===== config.mk =====
export PLATFORM = asap7
export DESIGN_NAME = dp_sequencer
export DESIGN_NICKNAME = d
export VERILOG_FILES = /design/src/rtl/dp_sequencer_pkg.sv /design/src/rtl/dp_sequencer_fifo.sv /design/src/rtl/dp_sequencer.sv
export SDC_FILE = /design/constraint.sdc
export NUM_CORES = 1
export LEC_CHECK = 0
export BUFFER_PORTS_ARGS = -buffer_cell BUFx2_ASAP7_75t_R
export CORE_MARGIN = 0.75
export CORE_UTILIZATION = 50
export CORNER = TC
export DETAILED_ROUTE_END_ITERATION = 8
export GPL_ROUTABILITY_DRIVEN = 0
export HOLD_SLACK_MARGIN = 10.0
export PLACE_DENSITY_LB_ADDON = 0.2
export SYNTH_ARGS = -nofsm -noshare
export SYNTH_HDL_FRONTEND = slang
export SYNTH_SLANG_ARGS = --single-unit
export TNS_END_PERCENT = 5

===== constraint.sdc =====
# times in ps, capacitances in fF
create_clock -name clk -period 335 [get_ports clk]
set_clock_uncertainty 10 [all_clocks]
set_input_delay 67 -clock clk [delete_from_list [all_inputs] [get_ports clk]]
set_output_delay 67 -clock clk [all_outputs]
set_load 0.5 [all_outputs]

===== src/rtl/dp_sequencer_pkg.sv =====
`default_nettype none
// ============================================================================
//  Module   : dp_sequencer_pkg
//  Purpose  : Shared definitions for the datapath sequencer: instruction width,
//             packed micro-instruction layout and FSM state encodings.
//  Ports    : none (package)
//  Revision : 1.0  initial release
// ============================================================================
package dp_sequencer_pkg;

  localparam int INSTR_W = 12;

  // Fields that are driven onto the datapath while an instruction executes.
  typedef struct packed {
    logic [2:0] alu;    // [11:9]
    logic [1:0] addr1;  // [8:7]
    logic [1:0] addr2;  // [6:5]
    logic [1:0] addr3;  // [4:3]
    logic       wr;     // [2]
  } issue_t;

  // Full micro-instruction: issue fields plus repeat count (issued rpt+1 times).
  typedef struct packed {
    issue_t     op;
    logic [1:0] rpt;    // [1:0]
  } instr_t;

  localparam logic [0:0] ST_IDLE = 1'b0;
  localparam logic [0:0] ST_EXEC = 1'b1;

endpackage
`default_nettype wire


===== src/rtl/dp_sequencer_fifo.sv =====
`default_nettype none
// ============================================================================
//  Module   : dp_seq_fifo
//  Purpose  : Instruction buffer, DEPTH x WIDTH, single clock. Push is refused
//             whenever full (even with a pop in the same cycle); pop is ignored
//             when empty. head_o is the oldest entry.
//  Ports    : clk, rst (async, active-high)
//             push_i, data_i  -> write side
//             pop_i           -> read side, advances head
//             full_o, empty_o, head_o
//  Revision : 1.0  initial release
// ============================================================================
module dp_seq_fifo #(
  parameter int DEPTH = 4,
  parameter int WIDTH = 12
) (
  input  logic             clk,
  input  logic             rst,
  input  logic             push_i,
  input  logic [WIDTH-1:0] data_i,
  input  logic             pop_i,
  output logic             full_o,
  output logic             empty_o,
  output logic [WIDTH-1:0] head_o
);

  localparam int           AW     = (DEPTH > 1) ? $clog2(DEPTH) : 1;
  localparam logic [AW:0]  C_FULL = (AW+1)'(DEPTH);

  logic [WIDTH-1:0] mem_q [DEPTH];
  logic [AW-1:0]    wptr_q, rptr_q;
  logic [AW:0]      cnt_q;
  logic             w_push, w_pop;

  assign full_o  = (cnt_q == C_FULL);
  assign empty_o = (cnt_q == '0);
  assign head_o  = mem_q[rptr_q];

  // Gating on the registered flags makes "push while full" a refusal even if
  // the same cycle frees a slot.
  assign w_push = push_i & ~full_o;
  assign w_pop  = pop_i  & ~empty_o;

  // Storage carries no reset: contents are only observed when count says valid.
  always_ff @(posedge clk) begin
    if (w_push) mem_q[wptr_q] <= data_i;
  end

  // DEPTH is a power of two, so natural pointer overflow is the modulo wrap.
  always_ff @(posedge clk or posedge rst) begin
    if (rst) begin
      wptr_q <= '0;
      rptr_q <= '0;
      cnt_q  <= '0;
    end else begin
      if (w_push) wptr_q <= wptr_q + AW'(1);
      if (w_pop)  rptr_q <= rptr_q + AW'(1);
      case ({w_push, w_pop})
        2'b10:   cnt_q <= cnt_q + (AW+1)'(1);
        2'b01:   cnt_q <= cnt_q - (AW+1)'(1);
        default: cnt_q <= cnt_q;
      endcase
    end
  end

endmodule
`default_nettype wire


===== src/rtl/dp_sequencer.sv =====
`default_nettype none
// ============================================================================
//  Module   : dp_sequencer
//  Purpose  : Control stage for the 4x32 register-file/ALU datapath. Buffers
//             12-bit micro-instructions, issues them one per cycle with 1..4
//             repeats, keeps a sticky carry flag and an issue-cycle counter.
//  Ports    : clk, rst (async, active-high)
//             in_instr/in_valid/in_ready  instruction handshake
//             halt       stall issue (buffer still fills)
//             cout       datapath carry-out
//             clr_flags  sync clear of carry_flag and op_count
//             addr1/addr2/addr3/alu/wr   datapath control
//             busy, carry_flag, op_count status
//  Revision : 1.0  initial release
// ============================================================================
module dp_sequencer
  import dp_sequencer_pkg::*;
#(
  parameter int DEPTH = 4,
  parameter int CNT_W = 16
) (
  input  logic               clk,
  input  logic               rst,
  input  logic [INSTR_W-1:0] in_instr,
  input  logic               in_valid,
  output logic               in_ready,
  input  logic               halt,
  input  logic               cout,
  input  logic               clr_flags,
  output logic [1:0]         addr1,
  output logic [1:0]         addr2,
  output logic [1:0]         addr3,
  output logic [2:0]         alu,
  output logic               wr,
  output logic               busy,
  output logic               carry_flag,
  output logic [CNT_W-1:0]   op_count
);

  logic [0:0]         state_q, state_d;
  issue_t             instr_q, instr_d;
  logic [1:0]         rep_q, rep_d;
  logic               carry_q, carry_d;
  logic [CNT_W-1:0]   cnt_q, cnt_d;

  logic               w_full, w_empty, w_pop, w_push, w_issue;
  logic [INSTR_W-1:0] w_head_raw;
  instr_t             w_head;

  assign w_push   = in_valid & ~w_full;
  assign in_ready = ~w_full;
  assign w_head   = instr_t'(w_head_raw);

  dp_seq_fifo #(
    .DEPTH (DEPTH),
    .WIDTH (INSTR_W)
  ) u_fifo (
    .clk     (clk),
    .rst     (rst),
    .push_i  (w_push),
    .data_i  (in_instr),
    .pop_i   (w_pop),
    .full_o  (w_full),
    .empty_o (w_empty),
    .head_o  (w_head_raw)
  );

  always_comb begin
    state_d = state_q;
    instr_d = instr_q;
    rep_d   = rep_q;
    w_pop   = 1'b0;
    case (state_q)
      ST_IDLE: begin
        if (!halt && !w_empty) begin
          w_pop   = 1'b1;
          instr_d = w_head.op;
          rep_d   = w_head.rpt;
          state_d = ST_EXEC;
        end
      end
      ST_EXEC: begin
        if (!halt) begin
          if (rep_q != 2'd0) begin
            rep_d = rep_q - 2'd1;
          end else if (!w_empty) begin
            // Load the next instruction on the last repeat: no idle bubble.
            w_pop   = 1'b1;
            instr_d = w_head.op;
            rep_d   = w_head.rpt;
          end else begin
            state_d = ST_IDLE;
          end
        end
      end
      default: state_d = ST_IDLE;
    endcase
  end

  assign w_issue = (state_q == ST_EXEC) & ~halt;

  // Address/opcode fields simply mirror the instruction register, so they
  // hold their last values in IDLE; only wr is qualified.
  assign addr1 = instr_q.addr1;
  assign addr2 = instr_q.addr2;
  assign addr3 = instr_q.addr3;
  assign alu   = instr_q.alu;
  assign wr    = w_issue & instr_q.wr;

  assign busy       = (state_q != ST_IDLE) | ~w_empty;
  assign carry_flag = carry_q;
  assign op_count   = cnt_q;

  always_comb begin
    carry_d = carry_q;
    cnt_d   = cnt_q;
    if (clr_flags) begin
      carry_d = 1'b0;
      cnt_d   = '0;
    end else begin
      if (wr && cout) carry_d = 1'b1;
      if (w_issue)    cnt_d   = cnt_q + CNT_W'(1);
    end
  end

  always_ff @(posedge clk or posedge rst) begin
    if (rst) begin
      state_q <= ST_IDLE;
      instr_q <= '0;
      rep_q   <= '0;
      carry_q <= 1'b0;
      cnt_q   <= '0;
    end else begin
      state_q <= state_d;
      instr_q <= instr_d;
      rep_q   <= rep_d;
      carry_q <= carry_d;
      cnt_q   <= cnt_d;
    end
  end

endmodule
`default_nettype wire


==> results.py, run 1 <==
metrics = {
    "layout": {
        "antenna_cells": 0,
        "nNetsFinal": 558,
        "fill_cells": 643,
        "syn_to_final_growth_pct": 11.35,
        "stdcell_area_um2": 68.51,
        "drive_gt1_share_pct": 28.81,
        "final_cell_count_no_fill": 625,
    },
    "detailed_routing": {
        "dr_wl_m3_um": 509,
        "drt_iter0_drc": 81,
        "wl_um": 1061,
        "via_count": 4128,
        "drtAntennaViolNets": 0,
        "drt-m2-wl_um": 443,
        "m4_length_um": 77,
        "drc_errors": 0,
        "first_pass_iters": 4,
        "avgRoutedWirePerCell_um": 1.698,
        "viasPerCell": 6.605,
    },
    "setup_path": {
        "path_cells": "BUFx3, AND3x2, NAND2x1, BUFx2",
        "cp-start-kind": "register",
        "crit_fanout": 6,
        "path_buf_inv": 2,
        "reg2reg_depth": 5,
        "critPathSlowestCell": "DFFASRHQNx1",
        "cp_top_family": "flip-flops",
        "path_class": "reg -> out",
        "crit_required_ps": 258,
        "path_depth": 4,
        "max_stage_delay_ps": 75,
        "arrival_ps": 241,
        "endpoint_kind": "primary output",
    },
    "timing": {
        "finalCriticalPeriod_ps": 318.1,
        "rsz0062_at_grt": "no",
        "drv_slew": 0,
        "fin_crit_sh_pct": 94.96,
        "worst_pin_slew_ps": 108.9,
        "setup_tns_ps": 0,
        "hold_viol_final": 0,
        "setup_viol": 0,
        "fmax_ghz": 3.144,
        "slew_headroom_pct": 65.98,
    },
    "die": {
        "die_h_um": 12.59,
        "io_pins": 47,
        "die_x_um": 12.59,
        "num_rows": 40,
        "dieArea_um2": 158.6,
        "initial_core_util_pct": 51.46,
        "design.core.area_um2": 119.6,
    },
    "synth": {
        "yosysTopAreaCellShare_pct": 22.80,
        "ys_types": 30,
        "synth_commonest_cells": "INVx1 (86), AND3x1 (54), DFFHQNx1 (48)",
        "ys_seq_elements": 85,
        "async_flop_share_pct": 43.53,
        "synth_area_leaders": "DFFASRHQNx1 (23%), DFFHQNx1 (23%), AND3x1 (7.7%)",
        "synthesis.area_um2": 61.53,
        "yosysTopAreaCell": "DFFASRHQNx1",
        "ys.flop_type": "DFFHQNx1",
        "yosysWarnings": 1,
        "syn_avg_cell_area_um2": 0.1301,
        "seq_area_frac_synth_pct": 45.55,
        "netlist_instances": 473,
        "synth.most_common_cell": "INVx1",
    },
    "worst_hold_path": {
        "hold_class": "in -> reg",
        "hold_depth": 2,
    },
    "outcome": {
        "status": "completed",
    },
    "place": {
        "io_buffers": 46,
        "dp_hpwl_um": 759.4,
        "dp.cells": 607,
        "place_area_um2": 66.22,
    },
    "clock_tree": {
        "cts_tree": "built",
        "postCtsSetupRepairBufs": 0,
        "cts_resized": 0,
        "postCtsHoldBufs": 1,
        "cts_buffer_depth": 2,
        "root_buffer": "BUFx4",
        "clkSlewWorstSetupHoldPaths_ps": 24,
        "cts_buffers": 9,
        "h-tree-depth": 3,
        "clock_latency_ps": 64,
        "clock-sinks": 85,
    },
    "power": {
        "p_per_area_nw_per_um2": 20360,
        "p_leak_nw": 51.90,
        "irDropWorstVdd_mv": 7.534,
    },
    "global_routing": {
        "grt_max_degree": 38,
        "grt_pass1_wl_um": 1748,
        "grt_usage_pct": 8.311,
        "overflow": 0,
        "grt_pass1_vias": 3727,
    },
    "job": {
        "drv_cap": 0,
    },
}
## report_power, final
part / total, W / leakage (nW) / internal, W / switching (W)
clock network: 0.000216 / 2.81 / 0.000117 / 0.0000989
logic: 0.000615 / 32.1 / 0.000316 / 0.000299
registers: 0.000563 / 17.0 / 0.000484 / 0.0000792
## state kept, by name, summed over array words and instances (netlist names), 2 cells and up
name and count:
rep_q 2, u_fifo.rptr_q 2, u_fifo.wptr_q 2, addr1 2
op_count 16, alu 3, u_fifo.cnt_q 3, addr3 2
u_fifo.mem_q 48, addr2 2
## cell usage in the layout (no fill, tap or decap), types with 4 or more instances in the layout
cell type	count
INVx1	86
AND3x1	54
BUFx2	50
DFFHQNx1	48
AO21x1	46
DFFASRHQNx1	37
TIEHIx1	37
NAND2x1	33
OA211x2	30
OR3x1	17
OA21x2	14
OAI21x1	13
BUFx3	12
BUFx4	9
OR4x1	8
XNOR2x2	8
AND2x2	7
AO21x2	7
OR2x2	6
AND3x2	4
XNOR2x1	4
## metal layers
metal	GRT usage [%]	vias to the layer above	share of wire, %
M7	0	-	0
M6	0	0	0
M5	3.010	0	2.8
M4	1.678	33	7.3
M3	16.14	214	48
M2	20.00	2255	42
M1	-	1626	-
## cell type report
| class | count | area [um2] | share of cell area, % |
|---|---|---|---|
| inverter | 86 | 3.762 | 5.491 |
| multi-input combinational | 260 | 25.94 | 37.86 |
| sequential | 85 | 28.02 | 40.90 |
| timing repair buffer | 61 | 4.695 | 6.853 |
| clock inverter | 1 | 0.08748 | 0.1277 |
| clock buffer | 15 | 2.056 | 3.001 |
| tap | 80 | 2.333 | 3.405 |
| tie | 37 | 1.618 | 2.362 |
## through the flow
step / total power [W] / worst slack, ps / util, % / hold WS [ps]
finish: 0.001395 / 16.89 / 57.30 / 13.92
global route: 0.001450 / 9.030 / 57.30 / 11.72
CTS: 0.001400 / 14.81 / 57.24 / 11.78
detailed placement: 0.001191 / 46.81 / 55.39 / 48.46
global placement: 0.001185 / 50.73 / 55.39 / 48.05
floorplan: 0.001145 / 84.17 / - / 45.74
## final timing paths
kind / start / to / slack, ps
worst max-delay path: u_fifo.cnt_q[0] / busy / 17
worst min-delay path: halt / state_q / 14
worst max register to register: u_fifo.cnt_q[0] / u_fifo.rptr_q[1] / 43
worst min register to register: carry_flag / carry_flag / 47
max in group asynchronous: rst / alu[0] / 257
min in group asynchronous: rst / u_fifo.cnt_q[2] / 28
## logic make-up after synthesis
logic type	Yosys count	share of synthesized area, %
AO/OA/AOI/OAI	114	19.29
other	1	0.07109
XOR/XNOR	12	3.223
buffers and inverters	127	12.23
flip-flops	85	45.55
AND/OR/NAND/NOR	134	19.64
Power figures use the tool's default switching activity.
==> run 2, diff against run 1 <==
- CORE_UTILIZATION: 50 -> 60
- CTS_BUF_LIST: default -> BUFx8_ASAP7_75t_R
==> run 2 against run 1 <==
Net effect:
- cell count fell by 1.3%
- critical endpoint unchanged
- via count rose by 1.3%
- non-clock buffer count fell by 2
- count of clock-buffer cells in the layout fell by 4
- die area fell by 15%
- sequential cell count did not move
- routed wire length fell by 0.57%
- critical path depth did not move
- clock power rose by 4%
- highest routed layer unchanged
- design area fell by 0.19%
==> results.py, run 2 (synthesized netlist as in run 1, its figures left out) <==
metrics = {
    "layout": {
        "final_common_cell": "INVx1",
        "antenna_cells": 0,
        "largest-register": "u_fifo.mem_q",
        "mostFrequentLayoutCells": "INVx1 (87), AND3x1 (54), DFFHQNx1 (48)",
        "stdcell_area_um2": 68.38,
        "final_cell_count_no_fill": 617,
        "largest_register_ffs": 48,
        "syn_to_final_growth_pct": 11.14,
        "drive_gt1_share_pct": 28.36,
        "nNetsFinal": 556,
    },
    "detailed_routing": {
        "via_count": 4180,
        "dr_wl_m3_um": 517,
        "drt-m2-wl_um": 408,
        "drtAntennaViolNets": 0,
        "first_pass_iters": 3,
        "drc_errors": 0,
        "m4_length_um": 95,
        "avgRoutedWirePerCell_um": 1.710,
        "wl_um": 1055,
        "viasPerCell": 6.775,
        "drt_iter0_drc": 117,
    },
    "clock_tree": {
        "cts_buffer_depth": 2,
        "postCtsHoldBufs": 0,
        "cts_resized": 0,
        "h-tree-depth": 3,
        "clock_latency_ps": 55,
        "clkSlewWorstSetupHoldPaths_ps": 17,
        "cts_buffers": 9,
        "clock-sinks": 85,
        "postCtsSetupRepairBufs": 0,
        "root_buffer": "BUFx8",
        "cts_tree": "built",
    },
    "power": {
        "p_per_area_nw_per_um2": 20600,
        "irDropWorstVdd_mv": 7.739,
        "p_leak_nw": 52.06,
        "power_w": 0.001409,
    },
    "setup_path": {
        "arrival_ps": 231,
        "critPathSlowestCell": "DFFASRHQNx1",
        "path_class": "reg -> out",
        "reg2reg_depth": 4,
        "path_buf_inv": 2,
        "path_cells": "BUFx3, AND3x2, NAND2x1, BUFx2",
        "endpoint_kind": "primary output",
        "cp-start-kind": "register",
        "rr_endpoint": "u_fifo.mem_q[3][10]",
        "cp_top_family": "flip-flops",
        "max_stage_delay_ps": 73,
        "rr_startpoint": "u_fifo.cnt_q[1]",
        "crit_fanout": 6,
        "crit_required_ps": 258,
        "rrSetupSlack_ps": 52,
    },
    "place": {
        "dp.cells": 601,
        "dp_hpwl_um": 731.9,
        "io_buffers": 46,
        "place_area_um2": 66.11,
    },
    "timing": {
        "drv_slew": 0,
        "worst_pin_slew_ps": 135.6,
        "slew_headroom_pct": 57.62,
        "fin_crit_sh_pct": 92.04,
        "fmax_ghz": 3.243,
        "rsz0062_at_grt": "no",
        "hold_viol_final": 0,
        "hold_slack_ps": 11.07,
        "setup_viol": 0,
        "finalCriticalPeriod_ps": 308.3,
        "setup_tns_ps": 0,
    },
    "job": {
        "drv_cap": 0,
    },
    "die": {
        "initial_core_util_pct": 60.99,
        "dieArea_um2": 135.2,
        "num_rows": 37,
        "design.core.area_um2": 100.9,
        "io_pins": 47,
        "die_x_um": 11.63,
        "die_h_um": 11.63,
    },
    "global_routing": {
        "overflow": 0,
        "grt_pass1_vias": 3876,
        "grt_max_degree": 38,
        "grt_pass1_wl_um": 1747,
        "grt_usage_pct": 9.913,
    },
    "worst_hold_path": {
        "holdCritStartpoint": "clr_flags",
        "whs_endpoint": "carry_flag",
        "hold_depth": 2,
        "hold_class": "in -> reg",
    },
    "outcome": {
        "status": "completed",
    },
}
## run 2: changes by cell type in the layout (fill, tap and decap cells not counted), moves of 2 or more
cell   before  now
INVx3       0    2
BUFx4       9    0
BUFx8       2   11
BUFx2      50   46
## run 2: final cells by class
type / instances / area, um2
fill: 571 / 32.50
sequential: 85 / 28.02
tie: 37 / 1.618
multi-input combinational: 260 / 25.94
inverter: 86 / 3.762
clock buffer: 11 / 1.925
timing repair buffer: 59 / 4.607
clock inverter: 5 / 0.3499
tap: 74 / 2.158
## run 2: power by group
group | internal, W | switching (W)
Clock | 0.000117 | 0.000107
Sequential | 0.000487 | 0.0000825
Combinational | 0.000318 | 0.000298
Total | 0.000921 | 0.000488
## run 2: metrics by stage
step / utilization, % / setup slack, ps
floorplan: - / 84.17
finish: 67.78 / 26.66
global route: 67.78 / 17.56
global placement: 65.53 / 53.02
CTS: 67.78 / 25.60
detailed placement: 65.53 / 49.62
## run 2: worst register-to-register path: cells and delay by family, from the launching register on
family           cells  stage delay [ps]
AND/OR/NAND/NOR      2               83
AO/OA/AOI/OAI        2               92
flip-flops           1               86
## run 2: worst max path at each step
| stage | from | endpoint | slack, ps | cells past startpoint |
|---|---|---|---|---|
| global placement | u_fifo.cnt_q[1] | u_fifo.mem_q[3][10] | 53 | 4 |
| finish | u_fifo.cnt_q[0] | busy | 27 | 4 |
| floorplan | halt | op_count[7] | 84 | 6 |
| global route | u_fifo.cnt_q[0] | busy | 18 | 4 |
| detailed placement | u_fifo.cnt_q[1] | u_fifo.mem_q[3][0] | 50 | 4 |
| CTS | u_fifo.cnt_q[0] | busy | 26 | 4 |
## run 2: layer usage
metal  track usage, %  up-vias  part of all wire, %
M4              2.100       39                  9.0
M7                  0        -                    0
M2              23.34     2260                   39
M6                  0        0                    0
M1                  -     1624                    -
M3              19.85      257                   49
M5              3.345        0                  3.1
==> run 3, diff against run 2 <==
- ABC_AREA: default -> 1
==> run 3 against run 2 <==
Net effect:
- design area rose by 2.8%
- count of clock-buffer cells in the layout fell by 2
- total power barely moved
- synthesized area rose by 2.8%
- fmax barely moved
- sequential share of layout area fell by 1.1 points
- global-route usage fell by 0.36 points
- die area rose by 2.4%
- via count fell by 3.8%
- sequential cell count did not move
- first-iteration DRC count fell by 62%
- register-to-register slack got worse by 12 ps
- critical path type unchanged
- largest power group unchanged
==> results.py, run 3 <==
metrics = {
    "synth": {
        "synth_commonest_cells": "INVx1 (69), NAND2x1 (68), OA21x2 (52)",
        "netlist_instances": 483,
        "ys_seq_elements": 85,
        "synth.most_common_cell": "INVx1",
        "synth_area_leaders": "DFFASRHQNx1 (22%), DFFHQNx1 (22%), NAND2x1 (9.4%)",
        "ys.flop_type": "DFFHQNx1",
        "seq_area_frac_synth_pct": 44.32,
        "yosysTopAreaCell": "DFFASRHQNx1",
        "yosysTopAreaCellShare_pct": 22.18,
        "synthesis.area_um2": 63.23,
        "syn_avg_cell_area_um2": 0.1309,
        "ys_types": 30,
        "async_flop_share_pct": 43.53,
        "yosysWarnings": 1,
    },
    "setup_path": {
        "crit_end": "wr",
        "reg2reg_depth": 6,
        "rrSetupSlack_ps": 41,
        "crit_fanout": 8,
        "rr_endpoint": "u_fifo.mem_q[1][11]",
        "path_class": "reg -> out",
        "cp-start-kind": "register",
        "crit_path_start": "state_q",
        "endpoint_kind": "primary output",
        "arrival_ps": 231,
        "crit_required_ps": 258,
        "rr_startpoint": "u_fifo.cnt_q[0]",
    },
    "layout": {
        "drive_gt1_share_pct": 27.40,
        "antenna_cells": 0,
        "syn_to_final_growth_pct": 11.11,
        "mostFrequentLayoutCells": "INVx1 (71), NAND2x1 (68), OA21x2 (52)",
        "largest-register": "u_fifo.mem_q",
        "final_common_cell": "INVx1",
        "largest_register_ffs": 48,
        "nNetsFinal": 575,
    },
    "power": {
        "p_leak_nw": 51.63,
        "switchingPower_w": 0.0005052,
        "pwr-share-seq_pct": 39.8,
        "intPower_w": 0.0009022,
        "swShare_pct": 35.90,
        "irDropWorstVdd_mv": 7.153,
        "clkPwrFrac_pct": 14.5,
        "power_frac_comb_pct": 45.6,
        "p_per_area_nw_per_um2": 20030,
    },
    "timing": {
        "setup_viol": 0,
        "worst_pin_slew_ps": 113.8,
        "fin_crit_sh_pct": 91.98,
        "fmax_ghz": 3.245,
        "hold_slack_ps": 27.56,
        "finalCriticalPeriod_ps": 308.1,
        "drv_slew": 0,
        "slew_headroom_pct": 64.45,
        "rsz0062_at_grt": "no",
        "setup_tns_ps": 0,
        "hold_viol_final": 0,
    },
    "die": {
        "die_h_um": 11.77,
        "design.core.area_um2": 102.0,
        "initial_core_util_pct": 62.02,
        "io_pins": 47,
        "dieArea_um2": 138.4,
        "num_rows": 37,
        "die_x_um": 11.77,
    },
    "global_routing": {
        "grt_max_degree": 38,
        "grt_usage_pct": 9.556,
        "grt_pass1_wl_um": 1704,
        "grt_pass1_vias": 3797,
        "overflow": 0,
    },
    "place": {
        "io_buffers": 46,
        "dp_hpwl_um": 724.3,
    },
    "outcome": {
        "status": "completed",
    },
    "clock_tree": {
        "postCtsSetupRepairBufs": 0,
        "postCtsHoldBufs": 0,
        "cts_resized": 0,
        "cts_tree": "built",
        "h-tree-depth": 3,
        "clock_latency_ps": 54,
        "root_buffer": "BUFx8",
        "clkSlewWorstSetupHoldPaths_ps": 18,
        "clock-sinks": 85,
        "cts_buffers": 9,
        "cts_buffer_depth": 2,
    },
    "detailed_routing": {
        "avgRoutedWirePerCell_um": 1.605,
        "via_count": 4021,
        "first_pass_iters": 2,
        "wl_um": 1021,
        "drc_errors": 0,
        "viasPerCell": 6.322,
        "drt_iter0_drc": 45,
        "drtAntennaViolNets": 0,
    },
    "worst_hold_path": {
        "hold_class": "in -> reg",
    },
    "job": {
        "drv_cap": 0,
    },
}
[run 3: cell types whose count changed after synthesis, sizes merged, moves of 7 or more]
cell / before / now
AND3: 58 / 9
NOR2: 1 / 45
OA21: 14 / 52
NAND2: 34 / 70
OA211: 30 / 1
INV: 86 / 69
XNOR2: 12 / 0
BUF: 41 / 30
AND2: 7 / 17
OR3: 17 / 8
AOI21: 2 / 9
OR4: 9 / 2
[run 3: power by group through the flow]
stage | clock [W] | combinational, W | sequential, W
after floorplan | 0 | 0.000604 | 0.000560
after global placement | 0 | 0.000633 | 0.000569
after detailed placement | 0 | 0.000641 | 0.000569
after CTS | 0.000205 | 0.000644 | 0.000561
after global routing | 0.000214 | 0.000676 | 0.000567
final | 0.000205 | 0.000642 | 0.000561
[run 3: area by class of cell]
type / instances / area [um2]
fill: 531 / 31.70
multi-input combinational: 298 / 28.94
sequential: 85 / 28.02
timing repair buffer: 57 / 4.491
inverter: 69 / 3.018
tap: 74 / 2.158
tie: 37 / 1.618
clock buffer: 9 / 1.575
clock inverter: 7 / 0.4374
[run 3: logic make-up after synthesis]
kind of cell	after synthesis	share of synthesized area, %
buffers and inverters	99	9.846
DFF	85	44.32
other	1	0.06917
AOI/OAI and AO/OA	133	21.33
and+or+nand+nor	160	23.17
xor gates and xnor gates	5	1.268
[run 3: per-stage QoR]
step                total power, W  util (%)  area (um2)  setup slack, ps  instances
CTS                       0.001411     68.91       70.26            25.49        636
global placement          0.001201     66.94       68.25            48.56        620
finish                    0.001407     68.91       70.26            26.87        636
floorplan                 0.001164         -       64.81            60.51        519
detailed placement        0.001210     66.94       68.25            42.43        620
global route              0.001457     68.91       70.26            16.53        636
[run 3: critical path: stages (launching register included)]
cell and delay [ps]:
DFFASRHQNx1 75, NOR2x1 27, BUFx3 31, AND2x2 24
BUFx2 19
[run 3: how the worst min path moves through the flow]
| stage | startpoint | end | slack, ps | depth (start not counted) |
|---|---|---|---|---|
| 2_1_floorplan | op_count[9] | op_count[9] | 50 | 1 |
| 3_3_place_gp | op_count[9] | op_count[9] | 53 | 1 |
| 3_5_place_dp | op_count[9] | op_count[9] | 54 | 1 |
| 4_1_cts | in_instr[0] | u_fifo.mem_q[1][0] | 27 | 2 |
| 5_1_grt | in_instr[0] | u_fifo.mem_q[1][0] | 26 | 2 |
| 6_report | in_instr[0] | u_fifo.mem_q[1][0] | 28 | 2 |
[run 3: metal layers]
metal | global-route usage [%] | vias to the layer above | routed length [um]
M6 | 0 | 0 | 0
M4 | 1.872 | 31 | 71
M5 | 3.336 | 0 | 29
M7 | 0 | - | 0
M2 | 21.92 | 2196 | 413
M1 | - | 1629 | -
M3 | 19.64 | 165 | 507
